**src/rtl/pipe_ctrl.sv**
```systemverilog
// Central pipeline controller: merges stage stall requests, sequences jump and
// exception redirects, and generates per-stage stall/flush vectors.
module pipe_ctrl #(
   parameter int unsigned REG_W         = 32,
   parameter int unsigned DRAIN_TIMEOUT = 16
) (
   input  logic             clk,
   input  logic             rst_n,
   input  logic             stallreq_if_i,
   input  logic             stallreq_id_i,
   input  logic             stallreq_ex_i,
   input  logic             stallreq_mem_i,
   input  logic             jump_req_i,
   input  logic [REG_W-1:0] jump_pc_i,
   input  logic             excp_req_i,
   input  logic [REG_W-1:0] excp_pc_i,
   input  logic             mem_busy_i,
   output logic [5:0]       stall_o,
   output logic [5:0]       flush_o,
   output logic             redirect_req_o,
   output logic [REG_W-1:0] redirect_pc_o,
   output logic             excp_ack_o,
   output logic             drain_timeout_o
);

   localparam int unsigned CNT_W = 8;
   localparam int unsigned VEC_W = 6;
   localparam logic [CNT_W-1:0] CNT_LAST = CNT_W'(DRAIN_TIMEOUT - 1);

   typedef enum logic [1:0] {
      S_IDLE  = 2'd0,
      S_DRAIN = 2'd1,
      S_TRAP  = 2'd2
   } state_t;

   state_t             r_state, w_state_nxt;
   logic               r_pend_vld, w_pend_vld_nxt;
   logic [REG_W-1:0]   r_pend_pc, w_pend_pc_nxt;
   logic [REG_W-1:0]   r_excp_pc, w_excp_pc_nxt;
   logic [CNT_W-1:0]   r_cnt, w_cnt_nxt;
   logic               r_timeout, w_timeout_nxt;

   logic [VEC_W-1:0]   w_stage_stall;
   logic [VEC_W-1:0]   w_stall;
   logic [VEC_W-1:0]   w_flush;
   logic               w_redir;
   logic [REG_W-1:0]   w_redir_pc;
   logic               w_ack;

   // Highest stalling stage freezes itself and everything upstream
   always_comb begin
      w_stage_stall = '0;
      if (stallreq_mem_i)     w_stage_stall = 6'b011111;
      else if (stallreq_ex_i) w_stage_stall = 6'b001111;
      else if (stallreq_id_i) w_stage_stall = 6'b000111;
      else if (stallreq_if_i) w_stage_stall = 6'b000011;
   end

   always_ff @(posedge clk or negedge rst_n) begin
      if (!rst_n) begin
         r_state    <= S_IDLE;
         r_pend_vld <= 1'b0;
         r_pend_pc  <= '0;
         r_excp_pc  <= '0;
         r_cnt      <= '0;
         r_timeout  <= 1'b0;
      end else begin
         r_state    <= w_state_nxt;
         r_pend_vld <= w_pend_vld_nxt;
         r_pend_pc  <= w_pend_pc_nxt;
         r_excp_pc  <= w_excp_pc_nxt;
         r_cnt      <= w_cnt_nxt;
         r_timeout  <= w_timeout_nxt;
      end
   end

   always_comb begin
      w_state_nxt    = r_state;
      w_pend_vld_nxt = r_pend_vld;
      w_pend_pc_nxt  = r_pend_pc;
      w_excp_pc_nxt  = r_excp_pc;
      w_cnt_nxt      = r_cnt;
      w_timeout_nxt  = r_timeout;
      w_stall        = '0;
      w_flush        = '0;
      w_redir        = 1'b0;
      w_redir_pc     = '0;
      w_ack          = 1'b0;

      case (r_state)
         S_IDLE: begin
            w_stall = w_stage_stall;
            if (excp_req_i) begin
               // Exception wins over any same-cycle or pending jump
               w_excp_pc_nxt  = excp_pc_i;
               w_pend_vld_nxt = 1'b0;
               w_cnt_nxt      = '0;
               w_state_nxt    = mem_busy_i ? S_DRAIN : S_TRAP;
            end else if (!w_stall[0]) begin
               if (jump_req_i) begin
                  w_redir        = 1'b1;
                  w_redir_pc     = jump_pc_i;
                  w_flush[1]     = 1'b1;
                  w_pend_vld_nxt = 1'b0;
               end else if (r_pend_vld) begin
                  w_redir        = 1'b1;
                  w_redir_pc     = r_pend_pc;
                  w_flush[1]     = 1'b1;
                  w_pend_vld_nxt = 1'b0;
               end
            end else if (jump_req_i) begin
               w_pend_vld_nxt = 1'b1;
               w_pend_pc_nxt  = jump_pc_i;
            end
         end
         S_DRAIN: begin
            w_stall   = 6'b001111;
            w_cnt_nxt = r_cnt + CNT_W'(1);
            if (!mem_busy_i) begin
               w_state_nxt = S_TRAP;
            end else if (r_cnt == CNT_LAST) begin
               w_state_nxt   = S_TRAP;
               w_timeout_nxt = 1'b1;
            end
         end
         S_TRAP: begin
            w_redir     = 1'b1;
            w_redir_pc  = r_excp_pc;
            w_flush     = 6'b011110;
            w_ack       = 1'b1;
            w_cnt_nxt   = '0;
            w_state_nxt = S_IDLE;
         end
         default: begin
            w_state_nxt = S_IDLE;
         end
      endcase

      // A frozen register feeding a running one must hand it a bubble
      for (int k = 1; k <= 3; k++) begin
         if (w_stall[k] && !w_stall[k+1]) w_flush[k+1] = 1'b1;
      end
   end

   assign stall_o         = rst_n ? w_stall : '0;
   assign flush_o         = rst_n ? w_flush : '0;
   assign redirect_req_o  = rst_n & w_redir;
   assign redirect_pc_o   = rst_n ? w_redir_pc : '0;
   assign excp_ack_o      = rst_n & w_ack;
   assign drain_timeout_o = r_timeout;

endmodule

```
**config.mk**
```make
export PLATFORM = asap7
export DESIGN_NAME = pipe_ctrl
export DESIGN_NICKNAME = d
export VERILOG_FILES = /design/src/rtl/pipe_ctrl.sv
export SDC_FILE = /design/constraint.sdc
export NUM_CORES = 1
export LEC_CHECK = 0
export ABC_AREA = 1
export BUFFER_PORTS_ARGS = -buffer_cell BUFx2_ASAP7_75t_R
export CAP_MARGIN = 20
export CORE_MARGIN = 2
export CORE_UTILIZATION = 51
export CORNER = WC
export CTS_BUF_LIST = BUFx4_ASAP7_75t_R
export CTS_CLUSTER_SIZE = 28
export DETAILED_ROUTE_END_ITERATION = 8
export GPL_TIMING_DRIVEN = 0
export PLACE_DENSITY = 0.87
export SLEW_MARGIN = 20
export SYNTH_ARGS = -nofsm -noshare
export SYNTH_HDL_FRONTEND = slang
export SYNTH_SLANG_ARGS = --single-unit
```
**constraint.sdc**
```tcl
# times in ps, capacitances in fF
create_clock -name clk -period 420 [get_ports clk]
set_input_delay 63 -clock clk [delete_from_list [all_inputs] [get_ports clk]]
set_output_delay 63 -clock clk [all_outputs]
set_load 0.5 [all_outputs]
```
# [Word level (Yosys, flattened, before mapping)]
# Index checks and enable logic that the tools add are counted.
[word_totals] out_inout_bits=47 ff_bits=76 in_bits=73
[op_classes] mux=33 bitwise_logic=3 n_eq_ne=6 n_addsub=1 n_reduce_logical=14
[op_table] op="32-bit 2-to-1 mux" n=5
[op_table] op="32-bit one-hot mux with 2 select lines" n=1
[op_table] op="8-bit one-hot mux with 3 select lines" n=1
[op_table] op="6-bit 2-to-1 mux" n=3
[op_table] op="6-bit one-hot mux with 2 select lines" n=1
[op_table] op="1-bit 2-to-1 mux" n=11
[op_table] op="2-bit 2-to-1 mux" n=5
[op_table] op="8-bit by 1-bit adder with 8-bit output, second input constant" n=1
[op_table] op="8-bit by 4-bit == test with 1-bit output, second input constant" n=1
[op_table] op="8-bit 2-to-1 mux" n=1
[op_table] op="2-bit AND reduction" n=4
[op_table] op="3-bit 2-to-1 mux" n=2
[op_table] op="3-bit inequality test, second input constant" n=2
[op_table] op="4-bit 2-to-1 mux" n=1
[op_table] op="2-bit one-hot mux with 2 select lines" n=1
[op_table] op="4-bit AND reduction" n=1
[op_table] op="1-bit logical AND" n=3
[op_table] op="1-bit logical NOT" n=3
[op_table] op="3-bit AND reduction" n=1
[op_table] op="3-bit nonzero test" n=1
[op_table] op="1-bit bitwise AND" n=2
[op_table] op="2-bit by 1-bit == test with 1-bit output, second input constant" n=1
[op_table] op="2-bit == test, second input constant" n=1
[op_table] op="2-bit logical NOT" n=1
[op_table] op="3 further kinds" n=3

# [Logic depth before layout (Yosys ltp)]
# Gate-level depths: netlist of the first run.
[logic_depth] word_depth=9 ltp_mapped=8

# [Worst setup path after synthesis of the first run]
# Ideal clock, no wire load.
[synth_timing] path_kind="register to output" start="reg r_state[0]" end="out flush_o[1]" stages_incl_launch_ff=8 slack_ps=-1.9 arrival_ps=358.9 cell_sequence="DFFASRHQNx1 -> BUFx3 -> NAND2x2 -> NOR2x1 -> NAND3x1 -> BUFx3 -> OAI21x1 -> BUFx2"
[synth_via] elab_chain_cells=3
[synth_rtl] item="from (decl)" line_no="36" source="state_t r_state, w_state_nxt;"
[synth_rtl] item="from (signal assigned)" line_no="68" source="r_state <= w_state_nxt;"
[synth_rtl] item="2-bit == test or 2-bit logical NOT (tied branches)" line_no="90" source="case (r_state)"
[synth_rtl] item="1-bit one-hot mux with 2 select lines (*)" line_no="90"
[synth_rtl] item="6-bit 2-to-1 mux (*)" line_no="146" source="assign flush_o = rst_n ? w_flush : '0;"
[synth_rtl] item="to (decl)" line_no="19" source="output logic [5:0] flush_o,"
# Every way passes the cells marked *; elsewhere a longest branch is shown, timed or not.

# [Final worst setup path of the first run]
[layout_timing] start="reg r_state[1]" end="out redirect_pc_o[27]"
[layout_via] elab_chain_cells=3
[layout_rtl] item="2-bit == test or 2-bit logical NOT (tied branches)" line_no="90"
[layout_rtl] item="32-bit one-hot mux with 2 select lines (*)" line_no="90"
[layout_rtl] item="32-bit 2-to-1 mux (*)" line_no="148" source="assign redirect_pc_o = rst_n ? w_redir_pc : '0;"
[layout_rtl] item="to (decl)" line_no="21" source="output logic [REG_W-1:0] redirect_pc_o,"
# Marks and branches as above.

==> qor.yml, run 1 <==
status: "complete, but fails checks"
violations: "negative setup slack"
slowest_delay_ps: 98
cts_buffer_depth: 2
peakVddDrop_mv: 6.02
pre_cts_ws_ps: -63.9
wl_per_cell_um: 2.02
period_minus_slack_ps: 497
crit_path_start: "r_state[1]$_DFFE_PN0P_"
crit_fanout: 6
fin_crit_sh_pct: 118
cap_violations: 0
grt_usage_pct: 8.83
dieArea_um2: 237
yosysTopAreaCell: "DFFASRHQNx1"
finalHoldViolCount: 0
final_max_slew_viol_count: 0
yosysMostFrequentCell: "NAND2x1"
start_util_pct: 52.9
ys.flop_type: "DFFASRHQNx1"
drt_iter0_markers: 98
final_util_pct: 74.1
synth_async_sr_flop_share_pct: 100
cts_buffers: 9
num_antenna_cells: 0
area_growth_pct: 40.1
clkSinkCount: 76
cts_max_level: 3
wl_m2_um: 577
routed_wl_um: 1730
placed_area_um2: 80.9
synthTopCellsByCount: "NAND2x1, DFFASRHQNx1, INVx1, NOR2x1, AO21x1"
worstReg2RegEnd: "r_pend_pc[18]$_DFFE_PN0P_"
critical_path_class: "reg2out"
dr_wl_m4_um: 197
ys_ff_latch: 76
r2r-start: "r_state[1]$_DFFE_PN0P_"
ys_seq_area_share_pct: 43.6
synth_xor_area_share_pct: 0.485
grt_max_degree: 34
gp_congestion: 0.552
grt_pass1_vias: 5355
cts_tree: "done"
synth-adder-area-share_pct: 0
setup_viol: 72
hpwl_um: 1200
fp.coreArea_um2: 125
cts.reportedPaths.clkPinSlew_ps: 35
crit_chain: "BUFx6f -> NAND2x2 -> NOR2x2 -> NAND3x2 -> BUFx6f -> BUFx6f -> OAI22x1 -> BUFx3"
root_buffer: "BUFx4"
endpoint: "redirect_pc_o[27]"
synth_cell_types: 27
fillers: 608
m3_length_um: 867
critPathRequiredTime_ps: 357
tightest_slew_ps: 230
yosys.area.top_type_share_pct: 43.6
port_buffers: 115
ys_top_cells_by_area: "DFFASRHQNx1, NAND2x1, OAI22x1"
worst_setup_path_start_kind: "flip-flop"
layout.nets: 841
post-route-cell-area_um2: 92.6
avgViaCountPerCell: 6.48
grt_setup_unrepaired: "true"
fin_skew_ps: 5.12
p_per_area_mw_per_mm2: 8600
grt_pass1_wl_um: 2680
crit_path_end_kind: "primary output"
p_leak_nw: 970
fmax_ghz: 2.01
hold_class: "in2reg"
synth_area_um2: 66.1
synth_comb_area_leader: "compound AO/OA/AOI/OAI gates"
vias: 5544
avgSynthCellArea_um2: 0.143
finalPower_w: 0.000796
cpMostUsedCell: "BUFx6f"
slowest_stage: "DFFASRHQNx1"
num_rows: 41
holdWs_ps: 6.79
r2r_cells: 10
grt.overflow.total: 0
synth-compound-area-share_pct: 28.1
drc_errors: 0
postRouteAntennaNets: 0
drt-pass1-iter-count: 4
syn_inst: 462
synth_warnings: 1
r2r_setup_slack_ps: -17
critPathArrivalTime_ps: 434
die_h_um: 15.4
relSlewSlack_pct: 28.3
synthSimpleGateAreaFrac_pct: 19.6
drive_gt1_share_pct: 38.3
fp.dieW_um: 15.4
ios: 120
setup_ws_ps: -77.2
clk_latency_ps: 93
==> final cells by class <==
type	instances	area, µm²	share of cell area (%)
clock inverters	7	0.525	0.567
repair buffers	218	17.4	18.7
well taps	82	2.39	2.58
flip-flops and latches	76	28.8	31.1
tie cells	79	3.46	3.73
multi-input cells	299	32.5	35.1
inverters	48	2.36	2.55
clock buffers	9	0.919	0.992
plain buffers	37	4.29	4.63
==> cell usage in the layout, fill, tap and decap left out <==
master,instances
AOI211x1,1
BUFx16f,2
NAND3x1,1
OA21x2,1
BUFx12f,2
AND4x1,1
TIELOx1,3
AND3x1,4
AND2x2,4
AOI22x1,33
XNOR2x2,2
NOR3x1,1
AND3x4,1
DFFASRHQNx1,76
TIEHIx1,76
INVx2,3
NOR2x1,44
NAND2x2,5
BUFx2,194
BUFx4,9
NOR2x2,4
OAI21x1,38
INVx6,2
OAI22x1,34
OR2x2,1
BUFx4f,5
INVx3,5
INVx5,1
NAND2x1,77
BUFx5,1
INVx1,42
BUFx3,31
NAND3x2,1
AOI21x1,3
BUFx6f,20
INVx4,2
AO21x1,43
==> flip-flops by register name (all words and copies together), names as in the netlist <==
register,cells
r_pend_pc,32
r_cnt,8
r_excp_pc,32
r_state,2
drain_timeout_o,1
r_pend_vld,1
==> per-stage QoR <==
stage	instances	setup TNS, ps
2_1_floorplan	539	0
3_3_place_gp	736	-8848
3_5_place_dp	738	-1286
4_1_cts	838	-2717
5_1_grt	855	-4350
6_report	855	-3108
==> how the worst min path moves through the flow <==
stage	from	to	cells past startpoint
after floorplan	rst_n	drain_timeout_o$_DFFE_PN0P_	0
after global placement	r_pend_vld$_DFFE_PN0P_	r_pend_vld$_DFFE_PN0P_	1
after detailed placement	rst_n	r_excp_pc[17]$_DFFE_PN0P_	1
after CTS	rst_n	r_pend_pc[16]$_DFFE_PN0P_	2
after global routing	mem_busy_i	r_state[1]$_DFFE_PN0P_	3
final	mem_busy_i	r_state[1]$_DFFE_PN0P_	3
==> worst max-delay path: cells and delay by family, from the launching register on <==
| family | cells | cell delay [ps] |
|---|---|---|
| buf+inv | 4 | 139 |
| flops | 1 | 98 |
| simple gates | 3 | 84 |
| compound gates | 1 | 17 |
==> metal layers <==
metal	up-vias	track usage [%]	part of all wire, %
M1	2065	-	-
M2	2989	18.5	33
M3	412	18.5	50
M4	78	2.85	11
M5	0	3.19	5.0
M6	0	0	0
M7	-	0	0
==> cell families after synthesis <==
group / Yosys count
and+or+nand+nor: 143
buffers and inverters: 86
DFF: 76
other: 2
AOI/OAI and AO/OA: 153
xor gates and xnor gates: 2
==> power by group <==
part	switching, W	internal (W)
clock	0.0000616	0.0000358
sequential	0.0000474	0.000266
combinational	0.000209	0.000175
total	0.000318	0.000477
==> what timing repair did <==
action                                  4_1_cts  5_1_grt
hold buffers                                 67        1
endpoints found under the hold margin        75        8
gates cloned                                  1        3
endpoints found under the setup margin       41      102
setup buffers                                16       16
pin swaps                                     5        9
gates resized for setup                      59       41
(Power assumes the default switching activity.)
==> run 2: changes to the inputs <==
--- a/config.mk
+++ b/config.mk
@@ -5,7 +5,7 @@
 export SDC_FILE = /design/constraint.sdc
 export NUM_CORES = 1
 export LEC_CHECK = 0
-export ABC_AREA = 1
+export ABC_AREA = 0
 export BUFFER_PORTS_ARGS = -buffer_cell BUFx2_ASAP7_75t_R
 export CAP_MARGIN = 20
 export CORE_MARGIN = 2
==> run 2 against run 1 <==
The run still ends with negative setup slack unresolved. Register-to-register slack improved by 26 ps. Clock skew rose by 1.8 ps. Clock-buffer cell count rose by 1. Largest cell class unchanged. Power shrank 44%. Maximum frequency fell by 4.9%. Critical path depth decreased by 1. Via count decreased by 2.5%. Clock power decreased by 6.8%. Combinational power is 62% lower. Cell area decreased by 5.5%. Sequential share of layout area up 1.8 points.
==> qor.yml, run 2 <==
status: "complete, but fails checks"
violations: "negative setup slack"
hold-path-cell-count: 2
p_per_area_mw_per_mm2: 5100
cts_buffer_depth: 2
start_util_pct: 53.0
area_growth_pct: 38.2
grt_pass1_wl_um: 2650
dieArea_um2: 229
p_int_w: 0.000295
synthTopCellsByCount: "AO21x1, DFFASRHQNx1, NOR2x1, NAND2x1, OAI21x1"
grt_usage_pct: 8.91
ys.flop_type: "DFFASRHQNx1"
holdPathEnd: "r_pend_pc[13]$_DFFE_PN0P_"
cts.reportedPaths.clkPinSlew_ps: 35
hold_class: "in2reg"
fp.dieW_um: 15.1
setup_viol: 41
drc_errors: 0
tightest_slew_ps: 102
fmax_ghz: 1.91
clkSinkCount: 76
drive_gt1_share_pct: 36.9
drt_iter0_markers: 103
synth_area_um2: 63.3
vias: 5408
finalHoldViolCount: 0
wl_m2_um: 569
p_comb_share_pct: 33.0
setup_ws_ps: -103
grt_max_degree: 41
final_util_pct: 73.2
synth_warnings: 1
routed_wl_um: 1730
avgViaCountPerCell: 6.53
ys_seq_area_share_pct: 45.5
num_antenna_cells: 0
crit_fanout: 5
cts_max_level: 3
p_switching_w: 0.000150
die_h_um: 15.1
critical_path_class: "reg2out"
ios: 120
postRouteAntennaNets: 0
reg.largest.list: "r_excp_pc x32, r_pend_pc x32, r_cnt x8"
relSlewSlack_pct: 68.3
p_leak_nw: 1000
wl_per_cell_um: 2.08
final_max_slew_viol_count: 0
drt-pass1-iter-count: 3
clk_latency_ps: 91
m3_length_um: 839
yosysTopAreaCell: "DFFASRHQNx1"
hpwl_um: 1210
layout.nets: 818
num_rows: 40
fin_crit_sh_pct: 124
r2r_cells: 9
finalPower_w: 0.000446
cts_buffers: 9
dr_wl_m4_um: 224
synth_cell_types: 27
critPathArrivalTime_ps: 460
grt_pass1_vias: 5143
grt.overflow.total: 0
pre_cts_ws_ps: -48.0
fp.coreArea_um2: 120
min_from: "jump_pc_i[13]"
peakVddDrop_mv: 3.07
r2r_setup_slack_ps: 9
root_buffer: "BUFx4"
synth_async_sr_flop_share_pct: 100
cap_violations: 0
avgSynthCellArea_um2: 0.139
worstReg2RegEnd: "r_excp_pc[19]$_DFFE_PN0P_"
r2r-start: "r_state[1]$_DFFE_PN0P_"
grt_setup_unrepaired: "true"
ys_ff_latch: 76
gp_congestion: 0.561
yosys.area.top_type_share_pct: 45.5
yosysMostFrequentCell: "AO21x1"
port_buffers: 116
worst_setup_path_start_kind: "flip-flop"
ys_top_cells_by_area: "DFFASRHQNx1, AO21x1, NOR2x1"
clkPwrFrac_pct: 20.4
final_common_cell: "BUFx2"
layout_common_cells: "BUFx2, AO21x1, DFFASRHQNx1, TIEHIx1, NOR2x1"
fin_skew_ps: 6.91
cts_tree: "done"
seq_power_share_pct: 46.6
syn_inst: 457
crit_path_end_kind: "primary output"
switching_share_pct: 33.6
period_minus_slack_ps: 523
critPathRequiredTime_ps: 357
## run 2: cell count changes after synthesis, sizes merged, moves of 4 or more
cell | before | now
AOI22 | 33 | 1
OA211 | 0 | 4
OAI22 | 34 | 0
OR4 | 0 | 6
INV | 48 | 14
BUF | 38 | 42
NAND2 | 82 | 41
NOR2 | 47 | 69
AO21 | 43 | 106
OR3 | 0 | 33
## run 2: area by class of cell
class	instances	area (µm²)
buffer	42	4.81
clock buffer	10	1.02
clock inverter	4	0.248
fill	588	32.1
inverter	14	0.656
multi-input combinational	324	30.1
sequential	76	28.8
tap	80	2.33
tie	79	3.46
timing repair buffer	199	16.1
## run 2: how the worst max path moves through the flow
stage | end | start | depth (start not counted)
4_1_cts | redirect_pc_o[4] | r_state[0]$_DFFE_PN0P_ | 7
3_5_place_dp | redirect_pc_o[4] | stallreq_mem_i | 7
5_1_grt | redirect_pc_o[4] | r_state[0]$_DFFE_PN0P_ | 7
3_3_place_gp | redirect_pc_o[3] | rst_n | 7
6_report | redirect_pc_o[4] | r_state[0]$_DFFE_PN0P_ | 7
2_1_floorplan | redirect_pc_o[30] | r_state[0]$_DFFE_PN0P_ | 6
## run 2: kinds of logic after synthesis
family	count (synthesis)	share of synthesized area [%]
AND/OR/NAND/NOR	168	23.6
AO/OA/AOI/OAI	155	23.6
flip-flops	76	45.5
buffers and inverters	56	7.18
other	2	0.138
## run 2: critical path, stage by stage, from the launching register on
cell and delay (ps):
DFFASRHQNx1 92, BUFx6f 33, NAND2x2 18, OR4x2 94, BUFx6f 42, AO21x1 40, OAI21x1 15, BUFx3 31
## run 2: power by group through the flow
stage / Combinational, W / Clock (W) / Sequential, W
floorplan: 0.0000953 / 0 / 0.000207
global placement: 0.000123 / 0 / 0.000210
detailed placement: 0.000127 / 0 / 0.000211
CTS: 0.000141 / 0.0000921 / 0.000207
global route: 0.000154 / 0.0000973 / 0.000210
finish: 0.000147 / 0.0000908 / 0.000208
## run 2: metrics by stage
| step | instances | hold WS (ps) | TNS, ps | instance area [µm²] |
|---|---|---|---|---|
| 6_report | 828 | 7.00 | -3401 | 87.5 |
| 5_1_grt | 828 | 0.598 | -4155 | 87.5 |
| 4_1_cts | 811 | 0.0279 | -3600 | 85.6 |
| 3_5_place_dp | 732 | 63.6 | -1380 | 78.2 |
| 3_3_place_gp | 730 | 87.3 | -9552 | 77.5 |
| 2_1_floorplan | 534 | 34.8 | 0 | 66.7 |
## run 2: routing by layer
metal	global-route usage (%)	part of all wire [%]	up-vias
M7	0	0	-
M6	0	0	0
M5	3.49	5.4	0
M4	4.05	13	73
M3	17.7	49	443
M2	18.5	33	2852
M1	-	-	2040
## run 2: repair_timing
action                                 CTS  global route
setup endpoints to repair               40            90
endpoints found under the hold margin   54            12
resized for setup                       67            20
gates cloned                             4             0
setup buffers                            8             6
hold buffers                            53            12
pin swaps                                5             2
==> run 3: changes to the inputs <==
--- a/config.mk
+++ b/config.mk
@@ -8,6 +8,7 @@
 export ABC_AREA = 0
 export BUFFER_PORTS_ARGS = -buffer_cell BUFx2_ASAP7_75t_R
 export CAP_MARGIN = 20
+export CORE_ASPECT_RATIO = 1.1
 export CORE_MARGIN = 2
 export CORE_UTILIZATION = 51
 export CORNER = WC
==> run 3 against run 2 <==
The flow still finishes with violations (negative setup slack). Cell area is 0.33% lower. Sequential power about the same. Via count rose by 3.0%. Sequential share of layout area up 0.11 points. Power up 0.75%. Register-to-register slack got worse by 22 ps. Sequential cell count unchanged. Largest power group unchanged. Routed wire length is 0.81% lower. Utilization fell by 0.15 points. First-iteration DRC count increased by 36%.
==> qor.yml, run 3 (synthesized netlist as in run 2, its figures left out) <==
crit_chain: "BUFx6f -> NAND2x2 -> OR4x2 -> BUFx6f -> AO21x1 -> OAI21x1 -> BUFx3"
drt_iter0_markers: 140
hold_class: "in2reg"
p_leak_nw: 991
grt_pass1_wl_um: 2620
gp_congestion: 0.555
cts_buffers: 9
clk_latency_ps: 90
tightest_slew_ps: 95.5
worst_setup_path_start_kind: "flip-flop"
drc_errors: 0
crit_fanout: 5
final_max_slew_viol_count: 0
slowest_stage: "OR4x2"
period_minus_slack_ps: 523
area_growth_pct: 37.7
p_per_area_mw_per_mm2: 5150
layout.nets: 815
fin_skew_ps: 5.51
num_rows: 42
setup_tns_ps: -3614
fin_crit_sh_pct: 125
reg.largest.list: "r_excp_pc x32, r_pend_pc x32, r_cnt x8"
cts_buffer_depth: 2
postRouteAntennaNets: 0
r2r_setup_slack_ps: -13
vias: 5568
peakVddDrop_mv: 3.52
dp.cells: 736
relSlewSlack_pct: 70.1
setup_viol: 44
grt_max_degree: 37
start_util_pct: 53.0
setup_ws_ps: -103
cts_tree: "done"
root_buffer: "BUFx4"
drt-pass1-iter-count: 2
routed_wl_um: 1710
final_util_pct: 73.0
finalHoldViolCount: 0
finalPower_w: 0.000449
wl_per_cell_um: 2.06
critPathArrivalTime_ps: 460
critical_path_class: "reg2out"
fillers: 596
fp.dieW_um: 14.6
die_h_um: 15.7
crit_path_end_kind: "primary output"
fmax_ghz: 1.91
slowest_delay_ps: 94
num_antenna_cells: 0
layout_common_cells: "BUFx2, AO21x1, DFFASRHQNx1, TIEHIx1, NOR2x1"
final_common_cell: "BUFx2"
ios: 120
port_buffers: 116
stdcell_count: 830
fp.coreArea_um2: 119
dieArea_um2: 229
clkSinkCount: 76
holdWs_ps: 3.75
multi_input_area_um2: 30.2
violations: "negative setup slack"
grt_usage_pct: 8.75
cts_max_level: 3
grt.overflow.total: 0
regArea_um2: 28.8
cpMostUsedCell: "BUFx6f"
avgViaCountPerCell: 6.71
status: "complete, but fails checks"
grt_pass1_vias: 5057
cap_violations: 0
drive_gt1_share_pct: 36.6
critPathRequiredTime_ps: 357
hpwl_um: 1180
cts.reportedPaths.clkPinSlew_ps: 35
grt_setup_unrepaired: "true"
[run 3: critical path, delay by kind of cell, from the launching register on]
family | cells | cell delay [ps]
AOI/OAI and AO/OA | 2 | 53
buffers and inverters | 3 | 109
DFF | 1 | 92
and+or+nand+nor | 2 | 111
[run 3: final timing paths]
kind	startpoint	to	cells past startpoint
min	jump_pc_i[9]	r_pend_pc[9]$_DFFE_PN0P_	2
min in group asynchronous	rst_n	r_excp_pc[8]$_DFFE_PN0P_	2
max in group asynchronous	rst_n	r_cnt[1]$_DFFE_PN0P_	3
max	r_state[0]$_DFFE_PN0P_	redirect_pc_o[15]	7
min reg2reg	r_cnt[6]$_DFFE_PN0P_	r_cnt[6]$_DFFE_PN0P_	1
max reg2reg	r_state[0]$_DFFE_PN0P_	r_cnt[6]$_DFFE_PN0P_	9
[run 3: timing repair]
| action | in CTS | in global routing |
|---|---|---|
| hold buffers | 44 | 17 |
| setup buffers | 11 | 5 |
| resized for setup | 60 | 18 |
| cloned | 4 | 0 |
| pin swaps | 4 | 6 |
| endpoints found under the hold margin | 56 | 22 |
| setup endpoints to repair | 40 | 43 |
[run 3: through the flow]
step                      instance area (µm²)  setup slack (ps)
after floorplan                          66.7              32.7
after global placement                   77.6              -263
after detailed placement                 78.3             -50.4
after CTS                                85.2              -108
after global routing                     87.2              -125
final                                    87.2              -103
[run 3: final cells by class]
| cell class | count | share of cell area (%) |
|---|---|---|
| multi-input combinational | 324 | 34.6 |
| sequential | 76 | 33.0 |
| timing repair buffer | 198 | 18.7 |
| buffer | 40 | 4.56 |
| tie | 79 | 3.96 |
| tap | 84 | 2.81 |
| clock buffer | 12 | 1.40 |
| inverter | 14 | 0.752 |
| clock inverter | 3 | 0.217 |
[run 3: per-layer routing]
layer / GRT usage (%) / wire length, µm
M2: 19.2 / 556
M3: 17.2 / 825
M7: 0 / 0
M5: 2.77 / 77
M6: 0 / 0
M4: 3.60 / 253
[run 3: where the power goes]
| part | total [W] | internal [W] | switching, W |
|---|---|---|---|
| combinational | 0.000145 | 0.0000778 | 0.0000664 |
| clock | 0.0000970 | 0.0000418 | 0.0000552 |
| sequential | 0.000207 | 0.000180 | 0.0000274 |
